==> src/rtl/dds_controller.sv <==
// DDS controller: phase accumulator driving a waveform ROM address,
// with continuous and burst modes plus DAC clock/blank/sync strobes.
module dds_controller #(
  parameter int ACC_W   = 16,
  parameter int ADDR_W  = 5,
  parameter int BURST_W = 8
) (
  input  logic               clk,
  input  logic               reset,
  input  logic               start,
  input  logic               stop,
  input  logic               enable,
  input  logic               mode,
  input  logic [ACC_W-1:0]   freq_word,
  input  logic [ADDR_W-1:0]  phase_offset,
  input  logic [BURST_W-1:0] burst_len,
  output logic [ADDR_W-1:0]  address,
  output logic               clk_DA,
  output logic               blank_DA_n,
  output logic               sync_DA_n,
  output logic               busy,
  output logic               done
);

  typedef enum logic [1:0] {
    IDLE,
    RUN,
    DONE
  } state_t;

  state_t state_q, state_n;

  logic [ACC_W-1:0]   acc_q;
  logic [ACC_W-1:0]   fw_q;
  logic [ADDR_W-1:0]  offset_q;
  logic               mode_q;
  logic [BURST_W-1:0] blen_q;
  logic [BURST_W-1:0] wcnt_q;
  logic               sync_q;

  logic [ACC_W:0]     sum;
  logic [BURST_W-1:0] wcnt_inc;
  logic               accept;
  logic               adv;
  logic               wrap;
  logic               last_wrap;

  assign sum      = {1'b0, acc_q} + {1'b0, fw_q};
  assign wcnt_inc = wcnt_q + BURST_W'(1);

  // a zero-length burst would never finish, so such a start is dropped
  assign accept = (state_q == IDLE) && start && !stop
                && !(mode && (burst_len == '0));

  assign adv       = (state_q == RUN) && enable && !stop;
  assign wrap      = adv && sum[ACC_W];
  assign last_wrap = wrap && mode_q && (wcnt_inc == blen_q);

  always_comb begin
    state_n = state_q;
    unique case (state_q)
      IDLE: if (accept) state_n = RUN;
      RUN: begin
        if (stop)           state_n = IDLE;
        else if (last_wrap) state_n = DONE;
      end
      DONE:    state_n = IDLE;
      default: state_n = IDLE;
    endcase
  end

  always_ff @(posedge clk) begin
    if (reset) begin
      state_q  <= IDLE;
      acc_q    <= '0;
      fw_q     <= '0;
      offset_q <= '0;
      mode_q   <= 1'b0;
      blen_q   <= '0;
      wcnt_q   <= '0;
      sync_q   <= 1'b0;
    end else begin
      state_q <= state_n;
      sync_q  <= wrap;
      if (accept) begin
        acc_q    <= '0;
        fw_q     <= freq_word;
        offset_q <= phase_offset;
        mode_q   <= mode;
        blen_q   <= burst_len;
        wcnt_q   <= '0;
      end else if (adv) begin
        // leaving RUN parks the accumulator at zero
        acc_q <= last_wrap ? '0 : sum[ACC_W-1:0];
        if (wrap) begin
          fw_q <= freq_word;
          if (mode_q) wcnt_q <= wcnt_inc;
        end
      end else if ((state_q == RUN) && stop) begin
        acc_q <= '0;
      end
    end
  end

  assign address    = acc_q[ACC_W-1 -: ADDR_W] + offset_q;
  assign clk_DA     = clk;
  assign blank_DA_n = (state_q == RUN);
  assign busy       = (state_q == RUN);
  assign done       = (state_q == DONE);
  assign sync_DA_n  = ~sync_q;

endmodule

==> config.mk <==
export PLATFORM = ihp-sg13g2
export DESIGN_NAME = dds_controller
export DESIGN_NICKNAME = d
export VERILOG_FILES = /design/src/rtl/dds_controller.sv
export SDC_FILE = /design/constraint.sdc
export NUM_CORES = 1
export LEC_CHECK = 0
export BUFFER_PORTS_ARGS = -buffer_cell sg13g2_buf_2
export CELL_PAD_IN_SITES_DETAIL_PLACEMENT = 1
export CELL_PAD_IN_SITES_GLOBAL_PLACEMENT = 1
export CORE_ASPECT_RATIO = 1.2
export CORE_UTILIZATION = 51
export DETAILED_ROUTE_END_ITERATION = 12
export PLACE_DENSITY_LB_ADDON = 0.1
export SLEW_MARGIN = 20
export SYNTH_ARGS = -nofsm -noshare
export SYNTH_HDL_FRONTEND = slang
export SYNTH_SLANG_ARGS = --single-unit
==> constraint.sdc <==
create_clock -name clk -period 4.3 [get_ports clk]
set_input_delay 0.645 -clock clk [delete_from_list [all_inputs] [get_ports clk]]
set_output_delay 0.645 -clock clk [all_outputs]
set_load 0.02 [all_outputs]
# Word-level counts from Yosys, hierarchy flattened
# Index checks and enable logic that the tools add are counted.
# W data, S select, Z words.
op_classes:
  n_addsub: 3
  n_mul: 0
  div: 0
  magnitude_cmp: 0
  eq_ne: 5
  shift: 0
  mux: 10
  n_bitwise: 1
  reduce_logical: 21
op_table:
  columns: ["cell", "count"]
  rows:
  - ["$mux W16", 6]
  - ["$add A16 B16 Y17", 1]
  - ["$logic_and A1 B1 Y1", 10]
  - ["$add A8 B1 Y8 const B", 1]
  - ["$eq A8 B8 Y1", 1]
  - ["$logic_not A8 Y1", 1]
  - ["$mux W2", 3]
  - ["$reduce_bool A2 Y1", 3]
  - ["$add A5 B5 Y5", 1]
  - ["$pmux W2 S2", 1]
  - ["$reduce_and A2 Y1", 2]
  - ["$ne A3 B2 Y1 const B", 1]
  - ["$reduce_and A3 Y1", 1]
  - ["$eq A2 B1 Y1 const B", 1]
  - ["$eq A2 B2 Y1 const B", 1]
  - ["$logic_not A1 Y1", 2]
  - ["$logic_not A2 Y1", 1]
  - ["$ne A2 B2 Y1 const B", 1]
  - ["$reduce_or A2 Y1", 1]
  - ["$not A1 Y1", 1]
word_totals:
  ff_bits: 57
  latchBits: 0
  ram_bits: 0
  mem_bits_ro: 0
  inputBits: 35
  word_cells: 48
  memories: 0

# Longest topological paths before layout
# Gate-level depths: netlist of the first run.
depth:
  word_depth: 9
  mapped_depth: 13
  mapped_depth_nobuf: 9

==> metrics.csv, run 1 <==
stage,metric,value,unit
clock_network,post-cts hold buffer count,0,
timing,Slew HR,0.8118,
critical_path,Worst path max stage delay,0.16,ns
place,placed cells,566,
clock_network,Max clock buf depth,2,
worst_hold_path,WHS Endpoint,acc_q[12],
power,sw frac,0.1781,
floorplanning,Initial Utilization,0.5258,
synth,warnings from Yosys,1,
critical_path,Crit Reg-Reg Startpoint,acc_q[7],
synth,Area contributors post-synth,"dfrbpq_1, mux2_1, xnor2_1",
worst_hold_path,hold_sp,acc_q[12],
route,Antenna Violating Nets Remaining,0,
synth,Yosys reg bits,57,
global_route,vias in the first global route,3528,
route,DR vias,3440,
global_route,initial antenna violation count,0,
power,Cell Int Power,1.075,mW
clock_network,Post-CTS Setup Bufs,0,
critical_path,Crit Path Category,clock port to output pin,
timing,Final setup viols,0,
synth,most common flop cell mapped by yosys,dfrbpq_1,
critical_path,Worst path top cell family by delay,buffers and inverters,
synth,"Seq/Total Area, Yosys",0.3995,
floorplanning,chip height,163.2,microns
power,peak supply drop,2.966,mV
synth,Post-Synthesis Cells,478,
floorplanning,total core area,0.01329,sq mm
global_route,grt ovf,0,
route,vias per std cell,5.831,
critical_path,worst flop-to-flop path endpoint,fw_q[4],
place,Detail Placement HPWL,11090,microns
critical_path,worst path arrival time,2.53,ns
global_route,GRT Overall Usage,0.08644,
clock_network,PostCTS Resize Cnt,0,
status,failing checks,fanout limit,
route,Routed WL per cell,23.77,microns
critical_path,worst-path maximum fanout,16,
critical_path,Startpoint Class,clock port,
synth,distinct cell type count after synthesis,30,
timing,pins over their fanout limit,1,
synth,synth cell count leaders,"dfrbpq_1, nor2_1, nand2_1",
timing,skew final,0.004070,ns
worst_hold_path,HP Class,flip-flop to flip-flop,
place,Post-Place Setup Slack,1.427,ns
place,GP Congestion,0.4982,
timing,Worst Max-Slew Pin Slew,0.4720,ns
critical_path,"Buf+Inv Stages, Crit Path",3,
finish,ant diodes,0,
critical_path,R2R cell count,11,
finish,"Cell Count, Final, Fillers Out",590,
synth,"count leader, synth",dfrbpq_1,
critical_path,flop2flop setup slack,1.66,ns
synth,area of the mapped netlist,0.006989,sq mm
critical_path,"Data required, critical path",3.65,ns
floorplanning,Ports,45,
power,register share of total power,0.570,
global_route,largest net degree at the start of global routing,17,
run,Max-Cap Viols,0,
synth,leading area contributor after synthesis,dfrbpq_1,
power,PwrDens,161.2,mW/mm^2
route,Detailed Route WL,14030,microns
timing,setup TNS,0,ns
finish,Final #Nets,620,
critical_path,worst path cell trace,buf_4 -> buf_8 -> buf_2,
timing,unrepaired setup endpoints after global routing,false,
power,static leakage,293.0,nW
worst_hold_path,hold path depth,2,
critical_path,CP endpoint kind,output pin,
clock_network,TritonCTS clock tree,done,
floorplanning,Horiz. Die Dim,141.9,microns
synth,area share of the largest cell type after synthesis,0.3995,
timing,Final WS setup,1.121,ns
clock_network,CTS root buf,buf_4,
route,1st-iter DRT viols,227,
clock_network,CTS buffer count,17,
critical_path,CP max-delay cell,buf_4,
finish,Area Growth Syn to Fin,16.12,%
route,Remaining DRCs,0,
global_route,first-pass GRT wire length,22600,microns
synth,Mapped Avg Cell Area,14.62,sq um
status,status,"finished, violations left",
timing,"Hold Vio Cnt, Final",0,
power,Logic pwr share,0.074,
power,Clock power frac,0.355,
floorplanning,Rows,33,
finish,post-layout util,0.6106,
floorplanning,num tapcells,0,
clock_network,Clock transition at path regs,0.03,ns
timing,final slew viol count,0,
route,drt pass-1 iters,4,
finish,share of cells above drive strength 1,0.1051,
power,Psw,232.9,uW
place,Buffers on Ports,44,
clock_network,Clock Latency Late Sink,0.33,ns
floorplanning,die area,0.02316,sq mm
clock_network,H-tree levels,4,
-- cell type report --
type / count / area, sq um
Fill cell: 950 / 5176
Multi-Input combinational cell: 364 / 3798
Timing Repair Buffer: 66 / 557.0
Inverter: 21 / 114.3
Sequential cell: 57 / 2792
Clock inverter: 6 / 32.66
Clock buffer: 19 / 408.2
Tie cell: 57 / 413.7
-- per-layer routing --
| layer | wire length (microns) | up-vias | track usage |
|---|---|---|---|
| Metal3 | 5066 | 75 | 0.1112 |
| Metal2 | 8532 | 1542 | 0.2475 |
| Metal1 | - | 1823 | - |
| Metal5 | 0 | - | 0 |
| Metal4 | 428 | 0 | 0.002984 |
-- power groups by stage --
| stage | registers, mW | clock network, mW | logic (mW) |
|---|---|---|---|
| floorplan | 0.748 | 0.00954 | 0.0707 |
| detailed placement | 0.753 | 0.0114 | 0.0965 |
| global placement | 0.752 | 0.0114 | 0.0933 |
| CTS | 0.746 | 0.475 | 0.0972 |
| global route | 0.747 | 0.501 | 0.108 |
| finish | 0.746 | 0.465 | 0.0971 |
-- flip-flops by register name (all words and copies together), names as in the netlist --
| signal | count |
|---|---|
| blen_q | 8 |
| offset_q | 5 |
| wcnt_q | 8 |
| state_q | 2 |
| fw_q | 16 |
| acc_q | 16 |
| sync_q | 1 |
| mode_q | 1 |
-- cells by family (layout without fill, tap and decap cells) --
kind of cell,count (synthesis),after routing,synth area share
simple gates,212,212,0.2643
flops,57,57,0.3995
xor+xnor,40,40,0.08308
buf+inv,56,112,0.05608
other cells,1,57,0.001038
compound gates,84,84,0.1233
mux,28,28,0.07269
-- stage by stage --
| stage | cell area (sq um) | hold WS [ns] | total power, mW |
|---|---|---|---|
| floorplan | 7395 | 0.2974 | 0.8283 |
| global placement | 7684 | 0.3228 | 0.8571 |
| detailed placement | 7684 | 0.3300 | 0.8609 |
| CTS | 8116 | 0.3396 | 1.318 |
| global route | 8116 | 0.3650 | 1.355 |
| finish | 8116 | 0.3389 | 1.308 |
-- worst max-delay path by stage --
stage / startpoint / end / cells after the start
after floorplan: clk / clk_DA / 1
after global routing: clk / clk_DA / 3
final: clk / clk_DA / 3
after global placement: clk / clk_DA / 1
after detailed placement: clk / clk_DA / 1
after CTS: clk / clk_DA / 3
-- placed cells by master, fill, tap and decap left out --
master,synthesis,layout
nand3_1,20,20
or4_1,4,4
nor2b_1,34,34
a22oi_1,6,6
buf_8,0,16
a21oi_1,34,34
mux2_1,28,28
dfrbpq_1,57,57
and2_1,14,14
or2_1,8,8
nand3b_1,6,6
a221oi_1,12,12
nor2_1,44,44
nand2_1,41,41
o21ai_1,26,26
nor3_1,16,16
buf_1,28,24
or3_1,1,1
inv_1,21,27
xor2_1,11,11
xnor2_1,29,29
and4_1,1,1
and3_1,3,3
a21o_1,5,5
nand2b_1,12,12
nand4_1,3,3
nor4_1,5,5
buf_4,2,1
buf_2,5,44
a21oi_2,1,1
tiehi,1,57
-- worst min-delay path: cells and delay by family (launching register included) --
family / cells / cell delay [ns]
compound gates: 1 / 0.06
simple gates: 1 / 0.04
flops: 1 / 0.21
Power figures use the tool's default switching activity.
==> run 2: changes to the inputs <==
Settings changed: CORE_UTILIZATION 51 to 47.
Clock period 4.3 ns to 3.1 ns, I/O delays scaled along.
==> metrics.csv, run 2 (synthesis gave the netlist of run 1 again) <==
stage,metric,value,unit,change
status,status,"finished, violations left",,unchanged
status,failing checks,fanout limit,,unchanged
worst_hold_path,hold path depth,2,,unchanged
global_route,vias in the first global route,3528,,unchanged
critical_path,Worst path top cell family by delay,compound AO/OA/AOI/OAI gates,,was buffers and inverters
power,static leakage,355.9,nW,was 293.0 nW
place,Post-Place Setup Slack,0.6006,ns,was 1.427 ns
route,DR vias,3435,,"was 3,440"
critical_path,CP startpoint,acc_q[7],,was clk
critical_path,Crit Reg-Reg Startpoint,acc_q[7],,unchanged
clock_network,H-tree levels,4,,unchanged
clock_network,Max clock buf depth,2,,unchanged
timing,pins over their fanout limit,1,,unchanged
clock_network,Post-CTS Setup Bufs,0,,unchanged
finish,Final #Nets,620,,unchanged
floorplanning,Initial Utilization,0.4905,,was 0.5258
floorplanning,Rows,34,,was 33
timing,crit path time final,2.482,ns,
timing,Slew HR,0.8391,,was 0.8118
clock_network,CTS buffer count,17,,unchanged
critical_path,worst-path maximum fanout,8,,was 16
critical_path,"Buf+Inv Stages, Crit Path",1,,was 3
power,Cell Int Power,1.491,mW,was 1.075 mW
power,sw frac,0.1809,,was 0.1781
finish,most frequent cells in the layout,"dfrbpq_1, tiehi, nor2_1, buf_2, nand2_1",,unchanged
power,peak supply drop,1.765,mV,was 2.966 mV
clock_network,PostCTS Resize Cnt,0,,unchanged
finish,Area Growth Syn to Fin,16.12,%,unchanged
power,Clock power frac,0.358,,was 0.355
power,register share of total power,0.568,,was 0.570
run,Max-Cap Viols,0,,unchanged
timing,final slew viol count,0,,unchanged
timing,"Hold Vio Cnt, Final",0,,unchanged
worst_hold_path,HP Class,input port to flip-flop,,was flip-flop to flip-flop
critical_path,CP max-delay cell,o21ai_1,,was buf_4
clock_network,Clock Latency Late Sink,0.33,ns,about the same
power,Psw,329.2,uW,was 232.9 uW
place,Detail Placement HPWL,11150,microns,"was 11,090 microns"
critical_path,worst path cell trace,a22oi_1 -> o21ai_1 -> a21oi_1 -> a221oi_1 -> a21o_1 -> a221oi_1 -> o21ai_1 -> buf_1 -> mux2_1 -> nor2b_1,,was buf_4 -> buf_8 -> buf_2
worst_hold_path,hold_sp,reset,,was acc_q[12]
route,Detailed Route WL,14250,microns,"was 14,030 microns"
timing,Worst Max-Slew Pin Slew,0.4034,ns,was 0.4720 ns
route,Antenna Violating Nets Remaining,0,,unchanged
timing,unrepaired setup endpoints after global routing,false,,unchanged
floorplanning,num tapcells,0,,unchanged
timing,Final WS setup,0.6184,ns,was 1.121 ns
place,placed cells,566,,unchanged
route,Routed WL per cell,24.15,microns,was 23.77 microns
route,vias per std cell,5.822,,was 5.831
finish,"Cell Count, Final, Fillers Out",590,,unchanged
critical_path,worst flop-to-flop path endpoint,fw_q[10],,was fw_q[4]
finish,post-layout util,0.5695,,was 0.6106
timing,setup TNS,0,ns,unchanged
global_route,grt ovf,0,,unchanged
critical_path,worst path arrival time,2.69,ns,was 2.53 ns
power,Logic pwr share,0.074,,about the same
clock_network,Clock transition at path regs,0.03,ns,about the same
floorplanning,Ports,45,,unchanged
global_route,GRT Overall Usage,0.08204,,was 0.08644
global_route,first-pass GRT wire length,22890,microns,"was 22,600 microns"
route,1st-iter DRT viols,216,,was 227
route,Remaining DRCs,0,,unchanged
global_route,largest net degree at the start of global routing,17,,unchanged
global_route,initial antenna violation count,0,,unchanged
clock_network,CTS root buf,buf_4,,unchanged
place,GP Congestion,0.4831,,was 0.4982
timing,Achievable Freq,403.0,MHz,
timing,skew final,0.003999,ns,was 0.004070 ns
place,Buffers on Ports,44,,unchanged
finish,final instance area,0.008116,sq mm,unchanged
timing,Final setup viols,0,,unchanged
power,PwrDens,224.3,mW/mm^2,was 161.2 mW/mm^2
floorplanning,die area,0.02467,sq mm,was 0.02316 sq mm
critical_path,Startpoint Class,flip-flop,,was clock port
clock_network,post-cts hold buffer count,0,,unchanged
critical_path,R2R cell count,10,,was 11
floorplanning,total core area,0.01425,sq mm,was 0.01329 sq mm
finish,leading registers by flop count,"acc_q: 16 flops, fw_q: 16 flops",,unchanged
critical_path,Crit Path Category,flip-flop to flip-flop,,was clock port to output pin
critical_path,Worst path max stage delay,0.36,ns,was 0.16 ns
place,Post-DP Area,0.007684,sq mm,unchanged
critical_path,CP endpoint kind,flip-flop,,was output pin
clock_network,TritonCTS clock tree,done,,unchanged
route,drt pass-1 iters,4,,unchanged
critical_path,flop2flop setup slack,0.62,ns,was 1.66 ns
floorplanning,Horiz. Die Dim,146.3,microns,was 141.9 microns
floorplanning,chip height,168.6,microns,was 163.2 microns
critical_path,"Data required, critical path",3.31,ns,was 3.65 ns
worst_hold_path,WHS Endpoint,blen_q[5],,was acc_q[12]
finish,ant diodes,0,,unchanged
finish,share of cells above drive strength 1,0.1051,,unchanged
timing,fin crit share,0.8005,,
## run 2: worst max-delay path by stage
stage               endpoint  slack (ns)  depth (start not counted)
floorplan             clk_DA        0.99                          1
global placement    fw_q[14]        0.70                         10
global route        fw_q[12]        0.35                         10
detailed placement  fw_q[14]        0.60                         10
CTS                 fw_q[14]        0.59                         10
finish              fw_q[10]        0.62                         10
## run 2: power groups by stage
stage	combinational, mW	clock, mW	sequential [mW]
4_1_cts	0.135	0.664	1.03
5_1_grt	0.150	0.705	1.04
6_report	0.135	0.651	1.03
3_5_place_dp	0.134	0.0158	1.04
2_1_floorplan	0.0981	0.0132	1.04
3_3_place_gp	0.130	0.0158	1.04
## run 2: area by class of cell
type	instances	area, sq um
tie cells	57	413.7
clock buffers	19	408.2
repair buffers	66	557.0
multi-input cells	364	3798
fillers	1006	6134
inverters	21	114.3
flip-flops and latches	57	2792
clock inverters	6	32.66
## run 2: worst reg2reg max path, stage delays in order (launching register included)
cell and delay, ns:
dfrbpq_1 0.26, a22oi_1 0.11, o21ai_1 0.18, a21oi_1 0.20, a221oi_1 0.34, a21o_1 0.21
a221oi_1 0.11, o21ai_1 0.36, buf_1 0.29, mux2_1 0.21, nor2b_1 0.07
## run 2: per-stage QoR
step	power [mW]	hold slack (ns)
after detailed placement	1.194	0.3269
after floorplan	1.149	0.2974
after global placement	1.190	0.3200
final	1.820	0.3109
after global routing	1.891	0.2925
after CTS	1.833	0.3017
## run 2: routing by layer
layer | global-route usage | vias up | wire length [microns]
Metal5 | 0 | - | 0
Metal1 | - | 1819 | -
Metal2 | 0.2352 | 1557 | 8553
Metal4 | 0 | 2 | 320
Metal3 | 0.1088 | 57 | 5372
==> run 3: changes to the inputs <==
Clock period 3.1 ns to 2.5 ns, I/O delays scaled along.
==> metrics.csv, run 3 (synthesis gave the netlist of run 1 again) <==
stage,metric,value,unit,change
status,status,"finished, violations left",,unchanged
status,failing checks,fanout limit,,unchanged
route,Metal4 WL,349,microns,was 320 microns
finish,leading registers by flop count,"acc_q: 16 flops, fw_q: 16 flops",,unchanged
floorplanning,total core area,0.01425,sq mm,unchanged
critical_path,worst path arrival time,2.34,ns,was 2.69 ns
global_route,grt ovf,0,,unchanged
clock_network,CTS root buf,buf_4,,unchanged
timing,setup TNS,0,ns,unchanged
timing,unrepaired setup endpoints after global routing,false,,unchanged
global_route,initial antenna violation count,0,,unchanged
timing,Slew HR,0.8842,,was 0.8391
finish,Area Growth Syn to Fin,17.00,%,was 16.12%
floorplanning,Rows,34,,unchanged
clock_network,Clock transition at path regs,0.03,ns,about the same
route,Metal2 WL,8499,microns,was 8553 microns
critical_path,worst-path maximum fanout,8,,unchanged
timing,Final setup viols,0,,unchanged
timing,skew final,0.008273,ns,was 0.003999 ns
critical_path,Crit Path Category,flip-flop to flip-flop,,unchanged
clock_network,PostCTS Resize Cnt,0,,unchanged
route,Remaining DRCs,0,,unchanged
power,static leakage,355.1,nW,was 355.9 nW
timing,Worst Max-Slew Pin Slew,0.2903,ns,was 0.4034 ns
critical_path,CP endpoint kind,flip-flop,,unchanged
clock_network,TritonCTS clock tree,done,,unchanged
floorplanning,Ports,45,,unchanged
route,1st-iter DRT viols,180,,was 216
timing,"Hold Vio Cnt, Final",0,,unchanged
global_route,vias in the first global route,3581,,"was 3,528"
clock_network,CTS buffer count,17,,unchanged
floorplanning,chip height,168.6,microns,unchanged
global_route,GRT Overall Usage,0.08252,,was 0.08204
route,vias per std cell,5.735,,was 5.822
timing,fin crit share,0.8621,,was 0.8005
place,Buffers on Ports,44,,unchanged
floorplanning,Initial Utilization,0.4905,,unchanged
finish,share of cells above drive strength 1,0.1089,,was 0.1051
run,Max-Cap Viols,0,,unchanged
timing,pins over their fanout limit,1,,unchanged
route,drt pass-1 iters,4,,unchanged
timing,crit path time final,2.155,ns,was 2.482 ns
timing,final slew viol count,0,,unchanged
floorplanning,num tapcells,0,,unchanged
global_route,largest net degree at the start of global routing,17,,unchanged
route,DR vias,3424,,"was 3,435"
power,peak supply drop,3.533,mV,was 1.765 mV
route,Antenna Violating Nets Remaining,0,,unchanged
clock_network,Max clock buf depth,2,,unchanged
power,Final Power,2.250,mW,was 1.820 mW
route,Detailed Route WL,14220,microns,"was 14,250 microns"
clock_network,Clock Latency Late Sink,0.33,ns,about the same
place,GP Congestion,0.4997,,was 0.4831
clock_network,H-tree levels,4,,unchanged
power,PwrDens,275.2,mW/mm^2,was 224.3 mW/mm^2
place,Detail Placement HPWL,11240,microns,"was 11,150 microns"
route,DR WL Metal3,5371,microns,was 5372 microns
global_route,first-pass GRT wire length,23170,microns,"was 22,890 microns"
route,Routed WL per cell,23.83,microns,was 24.15 microns
critical_path,Startpoint Class,flip-flop,,unchanged
floorplanning,die area,0.02467,sq mm,unchanged
clock_network,Post-CTS Setup Bufs,0,,unchanged
finish,ant diodes,0,,unchanged
clock_network,post-cts hold buffer count,0,,unchanged
route,max layer used,Metal5,,
critical_path,"Data required, critical path",2.69,ns,was 3.31 ns
finish,most frequent cells in the layout,"dfrbpq_1, tiehi, buf_2",,"was dfrbpq_1, tiehi, nor2_1, buf_2, nand2_1"
finish,post-layout util,0.5738,,was 0.5695
timing,Achievable Freq,464.0,MHz,was 403.0 MHz
worst_hold_path,HP Class,input port to flip-flop,,unchanged
floorplanning,Horiz. Die Dim,146.3,microns,unchanged
finish,Final #Nets,627,,was 620
## run 3: cell count changes in the layout (fill, tap and decap cells not counted)
cell | before | now
buf_1 | 24 | 28
buf_2 | 44 | 46
buf_4 | 1 | 2
## run 3: final timing paths
kind	to	cells past startpoint	start	slack, ns
worst max-delay path	acc_q[10]	11	acc_q[7]	0.34
worst min register to register	wcnt_q[7]	2	wcnt_q[7]	0.33
worst max register to register	acc_q[10]	11	acc_q[7]	0.34
worst min-delay path	fw_q[8]	3	freq_word[8]	0.22
## run 3: critical path, cell delays in order, from the launching register on
cell	delay, ns
dfrbpq_1	0.23
nor2_1	0.11
o21ai_1	0.12
a21oi_1	0.19
a221oi_1	0.21
a221oi_1	0.24
nand3_1	0.13
o21ai_1	0.23
buf_1	0.23
buf_1	0.12
nand2b_1	0.06
a221oi_1	0.14
## run 3: per-layer routing
layer | track usage | up-vias
Metal4 | 0.001308 | 2
Metal3 | 0.1117 | 64
Metal2 | 0.2324 | 1521
Metal1 | - | 1837
Metal5 | 0 | -
## run 3: report_power, final
group          switching (mW)  internal, mW
registers              0.0176          1.27
logic                  0.0846        0.0846
clock network           0.297         0.501
## run 3: area by class of cell
cell class / count / area [sq um]
clock inverter: 6 / 32.66
tie: 57 / 413.7
clock buffer: 19 / 408.2
fill: 1008 / 6073
multi-input combinational: 364 / 3798
timing repair buffer: 73 / 618.7
sequential: 57 / 2792
inverter: 21 / 114.3
## run 3: through the flow
step	cell area [sq um]	setup WS (ns)	hold WS [ns]	instances
3_3_place_gp	7729	0.3408	0.3177	571
4_1_cts	8161	0.1760	0.2130	595
2_1_floorplan	7395	0.6270	0.2974	534
6_report	8178	0.3448	0.2225	597
5_1_grt	8178	0.1211	0.1843	597
3_5_place_dp	7729	0.2100	0.3308	571
